--- src/rtl/mnd_eval_sched_if.sv ---
// ---------------------------------------------------------------------------
// mnd_eval_sched_if
// Bundles the request/grant bus and the dynamic-macro signals of the
// mnd_eval_sched block.
//   REQ      : level request flags, one per requester
//   REQ_DATA : packed operands, requester i at [i*DW +: DW]
//   GNT      : one-hot grant pulse
//   DYN_CK   : dynamic-gate clock (0 = precharge, 1 = evaluate)
//   DYN_IN   : operand driven to the dynamic macro
//   DYN_OUT  : dynamic macro output
//   RES_VLD  : one-cycle result-valid pulse
//   RES      : captured result
//   RES_ID   : index of the requester that owns RES
//   BUSY     : high whenever the scheduler is not idle
// Modports: master = requesters + macro side, slave = scheduler side.
// ---------------------------------------------------------------------------
interface mnd_eval_sched_if #(
    parameter int NREQ = 4,
    parameter int DW   = 8
);
    localparam int ID_W = $clog2(NREQ);

    logic [NREQ-1:0]    REQ;
    logic [NREQ*DW-1:0] REQ_DATA;
    logic [NREQ-1:0]    GNT;
    logic               DYN_CK;
    logic [DW-1:0]      DYN_IN;
    logic [DW-1:0]      DYN_OUT;
    logic               RES_VLD;
    logic [DW-1:0]      RES;
    logic [ID_W-1:0]    RES_ID;
    logic               BUSY;

    modport master (
        output REQ, REQ_DATA, DYN_OUT,
        input  GNT, DYN_CK, DYN_IN, RES_VLD, RES, RES_ID, BUSY
    );

    modport slave (
        input  REQ, REQ_DATA, DYN_OUT,
        output GNT, DYN_CK, DYN_IN, RES_VLD, RES, RES_ID, BUSY
    );
endinterface

--- src/rtl/mnd_eval_sched.sv ---
// ---------------------------------------------------------------------------
// mnd_eval_sched
// Round-robin scheduler that shares one precharge/evaluate dynamic macro
// between NREQ requesters. A granted operand is latched and held on DYN_IN
// through PCH_CYC precharge cycles (DYN_CK=0) and EVAL_CYC evaluate cycles
// (DYN_CK=1); DYN_OUT is then captured into RES and flagged for one cycle.
//
// Ports:
//   CK  : clock, all state changes on the rising edge
//   RST : synchronous active-high reset
//   bus : mnd_eval_sched_if.slave (REQ, REQ_DATA, GNT, DYN_CK, DYN_IN,
//         DYN_OUT, RES_VLD, RES, RES_ID, BUSY)
//
// Build option:
//   MND_EVAL_SCHED_PRIO0_EN - when defined, requester 0 has fixed priority
//   and its grants do not advance the round-robin pointer.
// ---------------------------------------------------------------------------
module mnd_eval_sched #(
    parameter int NREQ     = 4,
    parameter int DW       = 8,
    parameter int PCH_CYC  = 2,
    parameter int EVAL_CYC = 1
) (
    input logic               CK,
    input logic               RST,
    mnd_eval_sched_if.slave   bus
);
    localparam int ID_W    = $clog2(NREQ);
    localparam int CNT_MAX = (PCH_CYC > EVAL_CYC) ? PCH_CYC : EVAL_CYC;
    localparam int CNT_W   = $clog2(CNT_MAX + 1);

    typedef enum logic [1:0] {
        S_IDLE = 2'd0,
        S_PCH  = 2'd1,
        S_EVAL = 2'd2,
        S_CAP  = 2'd3
    } state_t;

    state_t            r_state;
    logic [CNT_W-1:0]  r_cnt;
    logic [ID_W-1:0]   r_last;
    logic [ID_W-1:0]   r_owner;
    logic [NREQ-1:0]   r_gnt;
    logic              r_dyn_ck;
    logic [DW-1:0]     r_dyn_in;
    logic              r_res_vld;
    logic [DW-1:0]     r_res;
    logic [ID_W-1:0]   r_res_id;

    logic              w_found;
    logic [ID_W-1:0]   w_win;
    logic [DW-1:0]     w_opnd;

    // Round-robin search starting one past the last grant and wrapping.
    always_comb begin
        logic [ID_W-1:0] idx;
        w_found = 1'b0;
        w_win   = '0;
        idx     = '0;
        for (int k = 1; k <= NREQ; k++) begin
            idx = ID_W'((int'(r_last) + k) % NREQ);
            if (!w_found && bus.REQ[idx]) begin
                w_found = 1'b1;
                w_win   = idx;
            end
        end
`ifdef MND_EVAL_SCHED_PRIO0_EN
        if (bus.REQ[0]) begin
            w_found = 1'b1;
            w_win   = '0;
        end
`endif
    end

    assign w_opnd = bus.REQ_DATA[int'(w_win)*DW +: DW];

    always_ff @(posedge CK) begin
        if (RST) begin
            r_state   <= S_IDLE;
            r_cnt     <= '0;
            r_last    <= ID_W'(NREQ - 1);
            r_owner   <= '0;
            r_gnt     <= '0;
            r_dyn_ck  <= 1'b0;
            r_dyn_in  <= '0;
            r_res_vld <= 1'b0;
            r_res     <= '0;
            r_res_id  <= '0;
        end else begin
            // Grant and result-valid are single-cycle pulses.
            r_gnt     <= '0;
            r_res_vld <= 1'b0;
            case (r_state)
                S_IDLE: begin
                    r_dyn_ck <= 1'b0;
                    if (w_found) begin
                        r_state  <= S_PCH;
                        r_gnt    <= NREQ'(1) << w_win;
                        r_owner  <= w_win;
                        r_dyn_in <= w_opnd;
                        r_cnt    <= CNT_W'(PCH_CYC - 1);
`ifdef MND_EVAL_SCHED_PRIO0_EN
                        // Priority grants to requester 0 must not disturb
                        // the rotation among the others.
                        if (w_win != '0) begin
                            r_last <= w_win;
                        end
`else
                        r_last   <= w_win;
`endif
                    end else begin
                        r_dyn_in <= '0;
                    end
                end
                S_PCH: begin
                    if (r_cnt == '0) begin
                        r_state  <= S_EVAL;
                        r_dyn_ck <= 1'b1;
                        r_cnt    <= CNT_W'(EVAL_CYC - 1);
                    end else begin
                        r_cnt    <= r_cnt - CNT_W'(1);
                    end
                end
                S_EVAL: begin
                    if (r_cnt == '0) begin
                        r_state   <= S_CAP;
                        r_dyn_ck  <= 1'b0;
                        r_dyn_in  <= '0;
                        r_res     <= bus.DYN_OUT;
                        r_res_id  <= r_owner;
                        r_res_vld <= 1'b1;
                    end else begin
                        r_cnt     <= r_cnt - CNT_W'(1);
                    end
                end
                S_CAP: begin
                    r_state  <= S_IDLE;
                    r_dyn_ck <= 1'b0;
                end
                default: begin
                    r_state  <= S_IDLE;
                    r_dyn_ck <= 1'b0;
                end
            endcase
        end
    end

    assign bus.GNT     = r_gnt;
    assign bus.DYN_CK  = r_dyn_ck;
    assign bus.DYN_IN  = r_dyn_in;
    assign bus.RES_VLD = r_res_vld;
    assign bus.RES     = r_res;
    assign bus.RES_ID  = r_res_id;
    assign bus.BUSY    = (r_state != S_IDLE);

endmodule

--- src/flat_wrapper.sv ---
// flat-port wrapper written by rule: the top's interface ports become plain ports
module mnd_eval_sched_flat 
#(
    parameter int NREQ     = 4,
    parameter int DW       = 8,
    parameter int PCH_CYC  = 2,
    parameter int EVAL_CYC = 1
)
  (CK, RST, bus_REQ, bus_REQ_DATA, bus_DYN_OUT, bus_GNT, bus_DYN_CK, bus_DYN_IN, bus_RES_VLD, bus_RES, bus_RES_ID, bus_BUSY);
  mnd_eval_sched_if #(.NREQ(NREQ), .DW(DW)) bus_i ();
  input logic CK;
  input logic RST;
  input wire logic [$bits(bus_i.REQ)-1:0] bus_REQ;
  input wire logic [$bits(bus_i.REQ_DATA)-1:0] bus_REQ_DATA;
  input wire logic [$bits(bus_i.DYN_OUT)-1:0] bus_DYN_OUT;
  output wire logic [$bits(bus_i.GNT)-1:0] bus_GNT;
  output wire logic [$bits(bus_i.DYN_CK)-1:0] bus_DYN_CK;
  output wire logic [$bits(bus_i.DYN_IN)-1:0] bus_DYN_IN;
  output wire logic [$bits(bus_i.RES_VLD)-1:0] bus_RES_VLD;
  output wire logic [$bits(bus_i.RES)-1:0] bus_RES;
  output wire logic [$bits(bus_i.RES_ID)-1:0] bus_RES_ID;
  output wire logic [$bits(bus_i.BUSY)-1:0] bus_BUSY;
  assign bus_i.REQ = bus_REQ;
  assign bus_i.REQ_DATA = bus_REQ_DATA;
  assign bus_i.DYN_OUT = bus_DYN_OUT;
  assign bus_GNT = bus_i.GNT;
  assign bus_DYN_CK = bus_i.DYN_CK;
  assign bus_DYN_IN = bus_i.DYN_IN;
  assign bus_RES_VLD = bus_i.RES_VLD;
  assign bus_RES = bus_i.RES;
  assign bus_RES_ID = bus_i.RES_ID;
  assign bus_BUSY = bus_i.BUSY;
  mnd_eval_sched #(.NREQ(NREQ), .DW(DW), .PCH_CYC(PCH_CYC), .EVAL_CYC(EVAL_CYC)) u_core (.CK(CK), .RST(RST), .bus(bus_i));
endmodule
--- config.mk ---
export PLATFORM = ihp-sg13g2
export DESIGN_NAME = mnd_eval_sched_flat
export DESIGN_NICKNAME = d
export VERILOG_FILES = /design/src/rtl/mnd_eval_sched_if.sv /design/src/rtl/mnd_eval_sched.sv /design/src/flat_wrapper.sv
export SDC_FILE = /design/constraint.sdc
export NUM_CORES = 1
export LEC_CHECK = 0
export BUFFER_PORTS_ARGS = -buffer_cell sg13g2_buf_2
export CAP_MARGIN = 10
export CORE_ASPECT_RATIO = 0.75
export CORE_MARGIN = 24
export CORE_UTILIZATION = 44
export DETAILED_ROUTE_END_ITERATION = 6
export PLACE_DENSITY = 0.76
export SYNTH_ARGS = -nofsm -noshare
export SYNTH_HDL_FRONTEND = slang
export SYNTH_SLANG_ARGS = --single-unit
export TNS_END_PERCENT = 10
--- constraint.sdc ---
create_clock -name CK -period 1.1 [get_ports CK]
set_input_delay 0.165 -clock CK [delete_from_list [all_inputs] [get_ports CK]]
set_output_delay 0.165 -clock CK [all_outputs]
set_load 0.005 [all_outputs]
==> reports/qor.csv, run 1 <==
stage,metric,value,unit
clock_network,cts_inserted_buffers,9,
placement,io_buffer_count,70,
global_route,first_global_vias,1625,
floorplan,num_io_pins,71,
finish,syn_to_final_growth,44.9,%
finish,stdcell_area,0.00415,mm2
sta,post-route-min-period,1.11,ns
clock_network,tritoncts,built,
min_path,whs_endpoint,u_core.bus.RES[1],
clock_network,htreeDepth,3,
yosys,synth.top_cells.by_area,"sg13g2_dfrbpq_1 (55%), sg13g2_a21oi_1 (8.9%), sg13g2_nand2_1 (6.1%)",
clock_network,hold_buffers,0,
detailed_routing,detail_route.vias_per_cell,5.06,
placement,postPlaceCellArea,0.00394,mm2
pwr,powerDensity,693,mW/mm2
sta,timing.final.ws_setup,-0.0116,ns
yosys,synthesis.yosys.warnings,1,
detailed_routing,vias,1547,
sta,maxClockFrequency,0.900,GHz
yosys,synth.cells.most_frequent,"sg13g2_dfrbpq_1 (32), sg13g2_a21oi_1 (28), sg13g2_nand2_1 (24)",
sta,hold_viol,0,
worst_setup_path,worstSetupEndpointType,register,
finish,drive_gt1_share,31.4,%
sta,worst_clock_skew,0.00294,ns
clock_network,clk_root_buffer_cell,sg13g2_buf_4,
clock_network,tritoncts_num_sinks,32,
pwr,total_switching_power,0.552,mW
floorplan,core_region_area,0.00598,mm2
yosys,syn_inst,176,
pwr,power_frac_seq,61.4,%
global_route,antenna_found_initial,0,
yosys,synthDominantAreaCellType,sg13g2_dfrbpq_1,
pwr,ir_drop,0.0108,V
detailed_routing,detailroute.wirelength.metal4,121,um
min_path,hp-start,bus_DYN_OUT[1],
yosys,synthFlopType,sg13g2_dfrbpq_1,
worst_setup_path,worstPathMaxFanout,7,
clock_network,clkSlewWorstSetupHoldPaths,0.04,ns
detailed_routing,postRouteWirelength,6770,um
yosys,synth.ff_latch_count,32,
placement,gp_routability_congestion,0.531,
yosys,post_synth.cell_area_avg,16.3,um2
global_route,grt.total_usage,5.75,%
min_path,timing.hold.worst.class,in2reg,
pwr,power.leakage,142,nW
detailed_routing,detail_route.wl_per_cell,22.1,um
yosys,distinct_cell_type_count_of_the_synthesized_netlist,19,
worst_setup_path,reg2reg_depth,8,
worst_setup_path,worst_r2r_startpoint,u_core.r_last[1],
floorplan,initial_core_util,47.8,%
detailed_routing,drt_first_pass_iters,4,
global_route,wire_length_of_the_first_global_routing_pass,10400,um
pwr,share_clk_of_total_power,19.2,%
yosys,synth.top_cell.area_share,54.8,%
worst_setup_path,required,1.20,ns
sta,maxSlewHeadroom,90.8,%
sta,worstMarginPinSlew,0.230,ns
sta,finalCritPeriodShare,101,%
pwr,p_sw_share,19.2,%
detailed_routing,ant_nets,0,
clock_network,clock_tree.buffer_depth,2,
worst_setup_path,arrival,1.21,ns
placement,dpl_worst_slack,-0.0489,ns
detailed_routing,drc,0,
worst_setup_path,reg2reg_slack,-0.01,ns
detailed_routing,drt_iter0_markers,84,
pwr,combinationalPowerShare,19.4,%
clock_network,insertion_delay,0.22,ns
finish,nFillCells,294,
floorplan,tapcell.inserted,0,
floorplan,fp.dieW,141,um
min_path,holdPathStages,3,
pwr,finalPower,2.87,mW
yosys,synth_sequential_area_ratio,54.8,%
global_route,grt_overflow,0,
finish,final_net_count,354,
floorplan,die_area,0.0166,mm2
worst_setup_path,timing_worst_setup_path_type,reg2reg,
pwr,cell_internal_pwr,2.32,mW
worst_setup_path,timing.rr.end,u_core.bus.DYN_IN[4],
placement,dp.cells,295,
detailed_routing,wire_length_on_metal3,2570,um
global_route,grt_max_degree,9,
finish,antenna_cells_inserted,0,
finish,final-instance-count-excl-fill,306,
floorplan,floorplan.die.height,118,um
sta,rsz0062_at_grt,yes,
status,violations_in_the_final_reports,setup timing,
placement,hpwlAfterDp,5680,um
status,outcome,finished with violations,
detailed_routing,detail_route.wirelength.metal2,4070,um
worst_setup_path,critPathLaunchType,register,
yosys,post_synth_instance_area,0.00286,mm2
sta,fanout_violations,0,
yosys,most_instantiated_library_cell_after_synthesis,sg13g2_dfrbpq_1,
sta,setup_viol,2,
job,max_cap_violations,0,
floorplan,std_cell_rows,17,
sta,final_max_slew_viol_count,0,
==> what timing repair did <==
item / in CTS / in global routing
setup buffers: 2 / 1
setup endpoints to repair: 6 / 10
pin swaps: 4 / 8
gates resized for setup: 2 / 8
==> power groups by stage <==
stage	registers, mW	clock network [mW]	logic, mW
2_1_floorplan	1.77	0	0.255
3_3_place_gp	1.78	0	0.507
3_5_place_dp	1.78	0	0.515
4_1_cts	1.76	0.569	0.534
5_1_grt	1.77	0.618	0.618
6_report	1.76	0.553	0.558
==> placed cells by master (no fill, tap or decap), types with 2 or more instances in the layout <==
master | Yosys | routed
sg13g2_a22oi_1 | 9 | 9
sg13g2_o21ai_1 | 12 | 12
sg13g2_a21oi_2 | 0 | 2
sg13g2_inv_1 | 13 | 13
sg13g2_buf_1 | 5 | 17
sg13g2_nor2_2 | 1 | 2
sg13g2_buf_8 | 0 | 6
sg13g2_tiehi | 1 | 32
sg13g2_a21oi_1 | 28 | 26
sg13g2_buf_2 | 0 | 72
sg13g2_mux2_1 | 9 | 9
sg13g2_and2_1 | 3 | 3
sg13g2_nand2_1 | 24 | 24
sg13g2_buf_4 | 2 | 10
sg13g2_dfrbpq_1 | 32 | 31
sg13g2_nor2_1 | 22 | 21
sg13g2_nor4_1 | 3 | 3
sg13g2_nand2b_1 | 3 | 3
sg13g2_nor2b_1 | 6 | 6
==> layer usage <==
layer / vias up / global-route usage, % / part of all wire [%]
Metal1: 852 / - / -
Metal2: 658 / 15.4 / 60
Metal3: 37 / 8.39 / 38
Metal4: 0 / 0 / 1.8
Metal5: - / 0 / 0
==> flip-flops by register name, summed over array words and instances, names as in the netlist <==
name and flops:
u_core.bus.DYN_IN 8, u_core.bus.RES 8, u_core.bus.GNT 4, u_core.bus.RES_ID 2, u_core.r_cnt 2, u_core.r_last 2
u_core.r_owner 2, u_core.r_state 2, u_core.bus.DYN_CK 1, u_core.bus.RES_VLD 1
==> cell type report <==
type	count	area [um2]	share of cell area [%]
Sequential cell	32	1570	37.8
Clock buffer	9	131	3.15
Multi-Input combinational cell	123	1170	28.1
Tie cell	32	232	5.60
Inverter	13	70.8	1.71
Timing Repair Buffer	97	978	23.6
==> how the worst max path moves through the flow <==
stage / start / to / slack (ns) / depth (start not counted)
6_report: u_core.r_last[1] / u_core.bus.DYN_IN[4] / -0.01 / 8
2_1_floorplan: u_core.r_last[1] / u_core.bus.DYN_IN[6] / 0.07 / 7
3_3_place_gp: bus_REQ[1] / u_core.bus.DYN_IN[6] / -0.05 / 9
4_1_cts: u_core.r_last[1] / u_core.bus.DYN_IN[4] / 0.00004 / 8
3_5_place_dp: bus_REQ[1] / u_core.bus.DYN_IN[6] / -0.05 / 9
5_1_grt: u_core.r_last[1] / u_core.bus.DYN_IN[5] / -0.06 / 8
==> logic make-up after synthesis <==
logic type / share of synthesized area (%)
muxes: 5.70
AOI/OAI and AO/OA: 16.6
buffers and inverters: 4.75
DFF: 54.8
other: 0.254
and+or+nand+nor: 17.9
==> through the flow <==
step	utilization (%)	TNS [ns]	hold slack (ns)
3_3_place_gp	65.8	-0.240	0.287
2_1_floorplan	-	0	0.271
6_report	69.3	-0.0125	0.113
3_5_place_dp	65.8	-0.266	0.291
5_1_grt	69.3	-0.306	0.0993
4_1_cts	68.5	0	0.107
==> worst max-delay path, stage by stage (launching register included) <==
cell             delay (ns)
sg13g2_dfrbpq_2        0.20
sg13g2_mux2_1          0.16
sg13g2_a22oi_1         0.08
sg13g2_o21ai_1         0.09
sg13g2_buf_8           0.11
sg13g2_buf_8           0.08
sg13g2_mux2_1          0.13
sg13g2_a22oi_1         0.09
sg13g2_o21ai_1         0.06
(Power assumes the default switching activity.)
==> run 2, diff against run 1 <==
--- a/config.mk
+++ b/config.mk
@@ -7,11 +7,12 @@
 export LEC_CHECK = 0
 export BUFFER_PORTS_ARGS = -buffer_cell sg13g2_buf_2
 export CAP_MARGIN = 10
-export CORE_ASPECT_RATIO = 0.75
+export CELL_PAD_IN_SITES_DETAIL_PLACEMENT = 0
+export CELL_PAD_IN_SITES_GLOBAL_PLACEMENT = 1
 export CORE_MARGIN = 24
-export CORE_UTILIZATION = 44
+export CORE_UTILIZATION = 34
 export DETAILED_ROUTE_END_ITERATION = 6
-export PLACE_DENSITY = 0.76
+export PLACE_DENSITY = 0.77
 export SYNTH_ARGS = -nofsm -noshare
 export SYNTH_HDL_FRONTEND = slang
 export SYNTH_SLANG_ARGS = --single-unit
==> reports/qor.csv, run 2 (same netlist as run 1, synthesis figures left out) <==
stage,metric,value,unit,change
detailed_routing,wire_length_on_metal3,3590,um,was 2570 um
sta,maxSlewHeadroom,84.7,%,was 90.8%
worst_setup_path,worstSetupEndpointType,register,,unchanged
finish,antenna_cells_inserted,0,,unchanged
sta,setup_viol,3,,was 2
finish,layout.cells.most_common,sg13g2_buf_2,,unchanged
clock_network,tritoncts,built,,unchanged
clock_network,hold_buffers,0,,unchanged
pwr,powerDensity,693,mW/mm2,about the same
placement,hpwlAfterDp,5550,um,was 5680 um
sta,maxClockFrequency,0.900,GHz,about the same
worst_setup_path,worst_r2r_startpoint,u_core.r_last[1],,unchanged
sta,post-route-min-period,1.11,ns,about the same
finish,final_net_count,357,,was 354
global_route,grt_max_degree,9,,unchanged
sta,setup-tns-final,-0.0172,ns,was -0.0125 ns
sta,finalCritPeriodShare,101,%,about the same
finish,stdcell_area,0.00412,mm2,was 0.00415 mm2
finish,syn_to_final_growth,44.0,%,was 44.9%
detailed_routing,drt_iter0_markers,97,,was 84
placement,dpl_worst_slack,-0.255,ns,was -0.0489 ns
floorplan,core_region_area,0.00797,mm2,was 0.00598 mm2
placement,gp_routability_congestion,0.546,,was 0.531
finish,final-instance-count-excl-fill,309,,was 306
floorplan,tapcell.inserted,0,,unchanged
detailed_routing,drc,0,,unchanged
global_route,antenna_found_initial,0,,unchanged
clock_network,cts_inserted_buffers,9,,unchanged
worst_setup_path,critPathLaunchType,register,,unchanged
floorplan,initial_core_util,35.9,%,was 47.8%
placement,io_buffer_count,70,,unchanged
worst_setup_path,worstSetupStartpoint,u_core.r_last[1],,unchanged
sta,worst_hold_slack,0.101,ns,was 0.113 ns
detailed_routing,detail_route.wl_per_cell,21.5,um,was 22.1 um
clock_network,insertion_delay,0.22,ns,about the same
finish,drive_gt1_share,32.4,%,was 31.4%
clock_network,clk_root_buffer_cell,sg13g2_buf_4,,unchanged
job,max_cap_violations,0,,unchanged
sta,final_max_slew_viol_count,0,,unchanged
sta,worst_clock_skew,0.00392,ns,was 0.00294 ns
worst_setup_path,worstPathMaxFanout,8,,was 7
detailed_routing,ant_nets,0,,unchanged
floorplan,fp.dieW,140,um,was 141 um
worst_setup_path,critical_path.endpoint,u_core.bus.DYN_IN[6],,was u_core.bus.DYN_IN[4]
worst_setup_path,reg2reg_depth,8,,unchanged
floorplan,std_cell_rows,23,,was 17
pwr,ir_drop,0.00760,V,was 0.0108 V
global_route,grt_overflow,0,,unchanged
global_route,grt.total_usage,4.84,%,was 5.75%
worst_setup_path,reg2reg_slack,-0.01,ns,about the same
finish,layout_common_cells,"sg13g2_buf_2 (76), sg13g2_tiehi (32), sg13g2_dfrbpq_1 (31)",,"was sg13g2_buf_2 (72), sg13g2_tiehi (32), sg13g2_dfrbpq_1 (31)"
global_route,wire_length_of_the_first_global_routing_pass,10200,um,was 10400 um
worst_setup_path,timing.rr.end,u_core.bus.DYN_IN[6],,was u_core.bus.DYN_IN[4]
worst_setup_path,required,1.20,ns,about the same
detailed_routing,drt_first_pass_iters,5,,was 4
sta,worstMarginPinSlew,0.383,ns,was 0.230 ns
clock_network,clkSlewWorstSetupHoldPaths,0.04,ns,about the same
detailed_routing,vias,1506,,was 1547
placement,postPlaceCellArea,0.00390,mm2,was 0.00394 mm2
sta,fanout_violations,0,,unchanged
worst_setup_path,arrival,1.21,ns,about the same
detailed_routing,detailroute.wirelength.metal4,1,um,was 121 um
clock_network,tritoncts_num_sinks,32,,unchanged
detailed_routing,detail_route.wirelength.metal2,3060,um,was 4070 um
detailed_routing,detail_route.vias_per_cell,4.87,,was 5.06
status,outcome,finished with violations,,unchanged
sta,timing.final.ws_setup,-0.0116,ns,about the same
finish,nFillCells,496,,was 294
global_route,first_global_vias,1679,,was 1625
pwr,power.leakage,257,nW,was 142 nW
sta,hold_viol,0,,unchanged
worst_setup_path,timing_worst_setup_path_type,reg2reg,,unchanged
placement,dp.cells,298,,was 295
clock_network,clock_tree.buffer_depth,2,,unchanged
min_path,timing.hold.worst.class,in2reg,,unchanged
status,violations_in_the_final_reports,setup timing,,unchanged
sta,rsz0062_at_grt,yes,,unchanged
floorplan,num_io_pins,71,,unchanged
floorplan,die_area,0.0195,mm2,was 0.0166 mm2
clock_network,htreeDepth,3,,unchanged
floorplan,floorplan.die.height,140,um,was 118 um
detailed_routing,postRouteWirelength,6650,um,was 6770 um
## run 2: worst min path at each step
stage                      start                 to  cells after the start
2_1_floorplan     bus_DYN_OUT[0]  u_core.bus.RES[0]                      2
3_3_place_gp   u_core.bus.RES[7]  u_core.bus.RES[7]                      2
3_5_place_dp   u_core.bus.RES[6]  u_core.bus.RES[6]                      2
4_1_cts                      RST  u_core.bus.RES[7]                      2
5_1_grt           bus_DYN_OUT[0]  u_core.bus.RES[0]                      3
6_report                     RST  u_core.bus.RES[7]                      2
## run 2: cell type report
class	instances	area (um2)	area share, %
flip-flops and latches	32	1570	38.1
repair buffers	100	951	23.1
clock buffers	9	131	3.17
inverters	13	70.8	1.72
multi-input cells	123	1170	28.4
tie cells	32	232	5.63
## run 2: power breakdown
part,total [mW],internal (mW),switching [mW]
clock network,0.561,0.298,0.263
logic,0.532,0.285,0.246
registers,1.76,1.72,0.0426
total,2.86,2.31,0.551
## run 2: through the flow
| step | utilization (%) | power (mW) |
|---|---|---|
| floorplan | - | 2.03 |
| finish | 51.7 | 2.86 |
| global route | 51.7 | 3.00 |
| global placement | 48.9 | 2.26 |
| CTS | 51.4 | 2.87 |
| detailed placement | 48.9 | 2.27 |
## run 2: timing repair
item                                    CTS  global route
pin swaps                                 4             3
gates resized for setup                   9             4
endpoints found under the setup margin    8            14
setup buffers                             2             0
## run 2: routing by layer
layer   vias to the layer above  global-route usage, %  share of wire [%]
Metal3                        2                   9.22                 54
Metal2                      650                   10.2                 46
Metal4                        0                      0              0.015
Metal5                        -                      0                  0
Metal1                      854                      -                  -
## run 2: critical path: stages (launching register included)
cell and delay, ns:
sg13g2_dfrbpq_2 0.21, sg13g2_mux2_1 0.16, sg13g2_a22oi_1 0.07, sg13g2_o21ai_1 0.09
sg13g2_buf_2 0.11, sg13g2_buf_8 0.09, sg13g2_mux2_1 0.12, sg13g2_a22oi_1 0.08
sg13g2_o21ai_1 0.06
==> run 3, diff against run 2 <==
--- a/config.mk
+++ b/config.mk
@@ -7,7 +7,7 @@
 export LEC_CHECK = 0
 export BUFFER_PORTS_ARGS = -buffer_cell sg13g2_buf_2
 export CAP_MARGIN = 10
-export CELL_PAD_IN_SITES_DETAIL_PLACEMENT = 0
+export CELL_PAD_IN_SITES_DETAIL_PLACEMENT = 1
 export CELL_PAD_IN_SITES_GLOBAL_PLACEMENT = 1
 export CORE_MARGIN = 24
 export CORE_UTILIZATION = 34
==> reports/qor.csv, run 3 (same netlist as run 1, synthesis figures left out) <==
stage,metric,value,unit,change
placement,dpl_worst_slack,-0.306,ns,was -0.255 ns
floorplan,std_cell_rows,23,,unchanged
finish,final-instance-count-excl-fill,309,,unchanged
pwr,finalPower,2.87,mW,was 2.86 mW
sta,setup_viol,5,,was 3
worst_setup_path,worstSetupEndpointType,register,,unchanged
pwr,ir_drop,0.00522,V,was 0.00760 V
detailed_routing,detail_route.wl_per_cell,23.8,um,was 21.5 um
sta,hold_viol,0,,unchanged
global_route,wire_length_of_the_first_global_routing_pass,11100,um,was 10200 um
detailed_routing,drt_iter0_markers,66,,was 97
sta,fanout_violations,0,,unchanged
global_route,grt_overflow,0,,unchanged
floorplan,core_region_area,0.00797,mm2,unchanged
detailed_routing,vias,1537,,was 1506
floorplan,die_area,0.0195,mm2,unchanged
placement,gp_routability_congestion,0.546,,unchanged
floorplan,initial_core_util,35.9,%,unchanged
worst_setup_path,reg2reg_depth,8,,unchanged
finish,drive_gt1_share,32.7,%,was 32.4%
floorplan,fp.dieW,140,um,unchanged
status,violations_in_the_final_reports,setup timing,,unchanged
worst_setup_path,critPathLaunchType,register,,unchanged
sta,setup-tns-final,-0.116,ns,was -0.0172 ns
worst_setup_path,timing_worst_setup_path_type,reg2reg,,unchanged
sta,post-route-min-period,1.14,ns,was 1.11 ns
worst_setup_path,worst_path_cell_chain,"mux2_1, a22oi_1, o21ai_1, buf_2, buf_8, mux2_1, a22oi_1, o21ai_1",,unchanged
finish,final_net_count,357,,unchanged
clock_network,htreeDepth,3,,unchanged
detailed_routing,drt_first_pass_iters,4,,was 5
floorplan,num_io_pins,71,,unchanged
worst_setup_path,worst_r2r_startpoint,u_core.r_last[1],,unchanged
sta,timing.final.ws_setup,-0.0405,ns,was -0.0116 ns
min_path,hp-start,RST,,unchanged
placement,hpwlAfterDp,6100,um,was 5550 um
floorplan,tapcell.inserted,0,,unchanged
finish,nFillCells,581,,was 496
worst_setup_path,timing.rr.end,u_core.bus.DYN_IN[4],,was u_core.bus.DYN_IN[6]
sta,worstMarginPinSlew,0.397,ns,was 0.383 ns
job,max_cap_violations,0,,unchanged
global_route,grt_max_degree,9,,unchanged
min_path,whs_endpoint,u_core.bus.RES[3],,was u_core.bus.RES[7]
detailed_routing,detail_route.vias_per_cell,4.97,,was 4.87
worst_setup_path,worstPathMaxFanout,4,,was 8
finish,syn_to_final_growth,43.7,%,was 44.0%
worst_setup_path,arrival,1.24,ns,was 1.21 ns
finish,antenna_cells_inserted,0,,unchanged
clock_network,clk_root_buffer_cell,sg13g2_buf_4,,unchanged
sta,rsz0062_at_grt,yes,,unchanged
clock_network,clock_tree.buffer_depth,2,,unchanged
worst_setup_path,cp_slowest_stage_delay,0.20,ns,was 0.21 ns
sta,worst_clock_skew,0.00415,ns,was 0.00392 ns
floorplan,floorplan.die.height,140,um,unchanged
sta,maxClockFrequency,0.877,GHz,was 0.900 GHz
worst_setup_path,crit_path_top_delay_cell,sg13g2_dfrbpq_2,,unchanged
min_path,holdPathStages,2,,unchanged
placement,io_buffer_count,70,,unchanged
global_route,grt.total_usage,5.28,%,was 4.84%
sta,finalCritPeriodShare,104,%,was 101%
finish,layout.cells.most_common,sg13g2_buf_2,,unchanged
status,outcome,finished with violations,,unchanged
clock_network,clkSlewWorstSetupHoldPaths,0.04,ns,about the same
clock_network,cts_inserted_buffers,9,,unchanged
global_route,first_global_vias,1682,,was 1679
clock_network,tritoncts_num_sinks,32,,unchanged
worst_setup_path,required,1.20,ns,about the same
pwr,power.leakage,231,nW,was 257 nW
detailed_routing,drc,0,,unchanged
clock_network,tritoncts,built,,unchanged
worst_setup_path,reg2reg_slack,-0.04,ns,was -0.01 ns
detailed_routing,postRouteWirelength,7360,um,was 6650 um
clock_network,insertion_delay,0.22,ns,about the same
global_route,antenna_found_initial,0,,unchanged
finish,layout_common_cells,"sg13g2_buf_2 (77), sg13g2_tiehi (32), sg13g2_dfrbpq_1 (31)",,"was sg13g2_buf_2 (76), sg13g2_tiehi (32), sg13g2_dfrbpq_1 (31)"
worst_setup_path,worstPathBufferInverterCount,2,,unchanged
worst_setup_path,cp_top_family,compound AO/OA/AOI/OAI gates,,unchanged
detailed_routing,ant_nets,0,,unchanged
min_path,timing.hold.worst.class,in2reg,,unchanged
pwr,powerDensity,697,mW/mm2,was 693 mW/mm2
sta,maxSlewHeadroom,84.2,%,was 84.7%
sta,final_max_slew_viol_count,0,,unchanged
placement,dp.cells,298,,unchanged
run 3: repair_timing:
item | CTS | global route
setup buffers | 2 | 0
gates resized for setup | 8 | 6
hold buffers | 0 | 0
endpoints found under the setup margin | 8 | 13
pin swaps | 6 | 3
run 3: final cells by class:
class / count / area (um2) / share of cell area (%)
Tie cell: 32 / 232 / 5.64
Clock buffer: 9 / 131 / 3.17
Inverter: 13 / 70.8 / 1.72
Timing Repair Buffer: 100 / 943 / 22.9
Sequential cell: 32 / 1570 / 38.1
Multi-Input combinational cell: 123 / 1170 / 28.4
run 3: worst max-delay path by stage:
stage,depth (start not counted),slack (ns),start,end
2_1_floorplan,7,0.07,u_core.r_last[1],u_core.bus.DYN_IN[6]
3_3_place_gp,8,-0.07,bus_REQ[1],u_core.bus.DYN_IN[6]
3_5_place_dp,9,-0.31,bus_REQ[1],u_core.bus.DYN_IN[7]
4_1_cts,8,-0.02,u_core.r_last[1],u_core.bus.DYN_IN[6]
5_1_grt,8,-0.11,u_core.r_last[1],u_core.bus.DYN_IN[7]
6_report,8,-0.04,u_core.r_last[1],u_core.bus.DYN_IN[4]
run 3: worst register-to-register path: cells and delay by family (launching register included):
| family | cells | stage delay [ns] |
|---|---|---|
| compound gates | 4 | 0.33 |
| mux | 2 | 0.28 |
| flops | 1 | 0.20 |
| buf+inv | 2 | 0.20 |
run 3: through the flow:
stage / cell area (um2) / utilization (%) / hold slack [ns]
floorplan: 3090 / - / 0.271
detailed placement: 3900 / 48.9 / 0.291
finish: 4120 / 51.6 / 0.110
global route: 4120 / 51.6 / 0.103
CTS: 4090 / 51.3 / 0.112
global placement: 3890 / 48.9 / 0.285
run 3: power by group:
part / switching, mW / internal [mW] / total (mW)
sequential: 0.0447 / 1.72 / 1.77
clock: 0.265 / 0.298 / 0.564
combinational: 0.256 / 0.283 / 0.539
run 3: layer usage:
metal,part of all wire [%],GRT usage (%),up-vias,wire (um)
Metal4,0.42,0,0,31
Metal1,-,-,852,-
Metal2,48,11.9,678,3550
Metal5,0,0,-,0
Metal3,51,9.45,7,3780
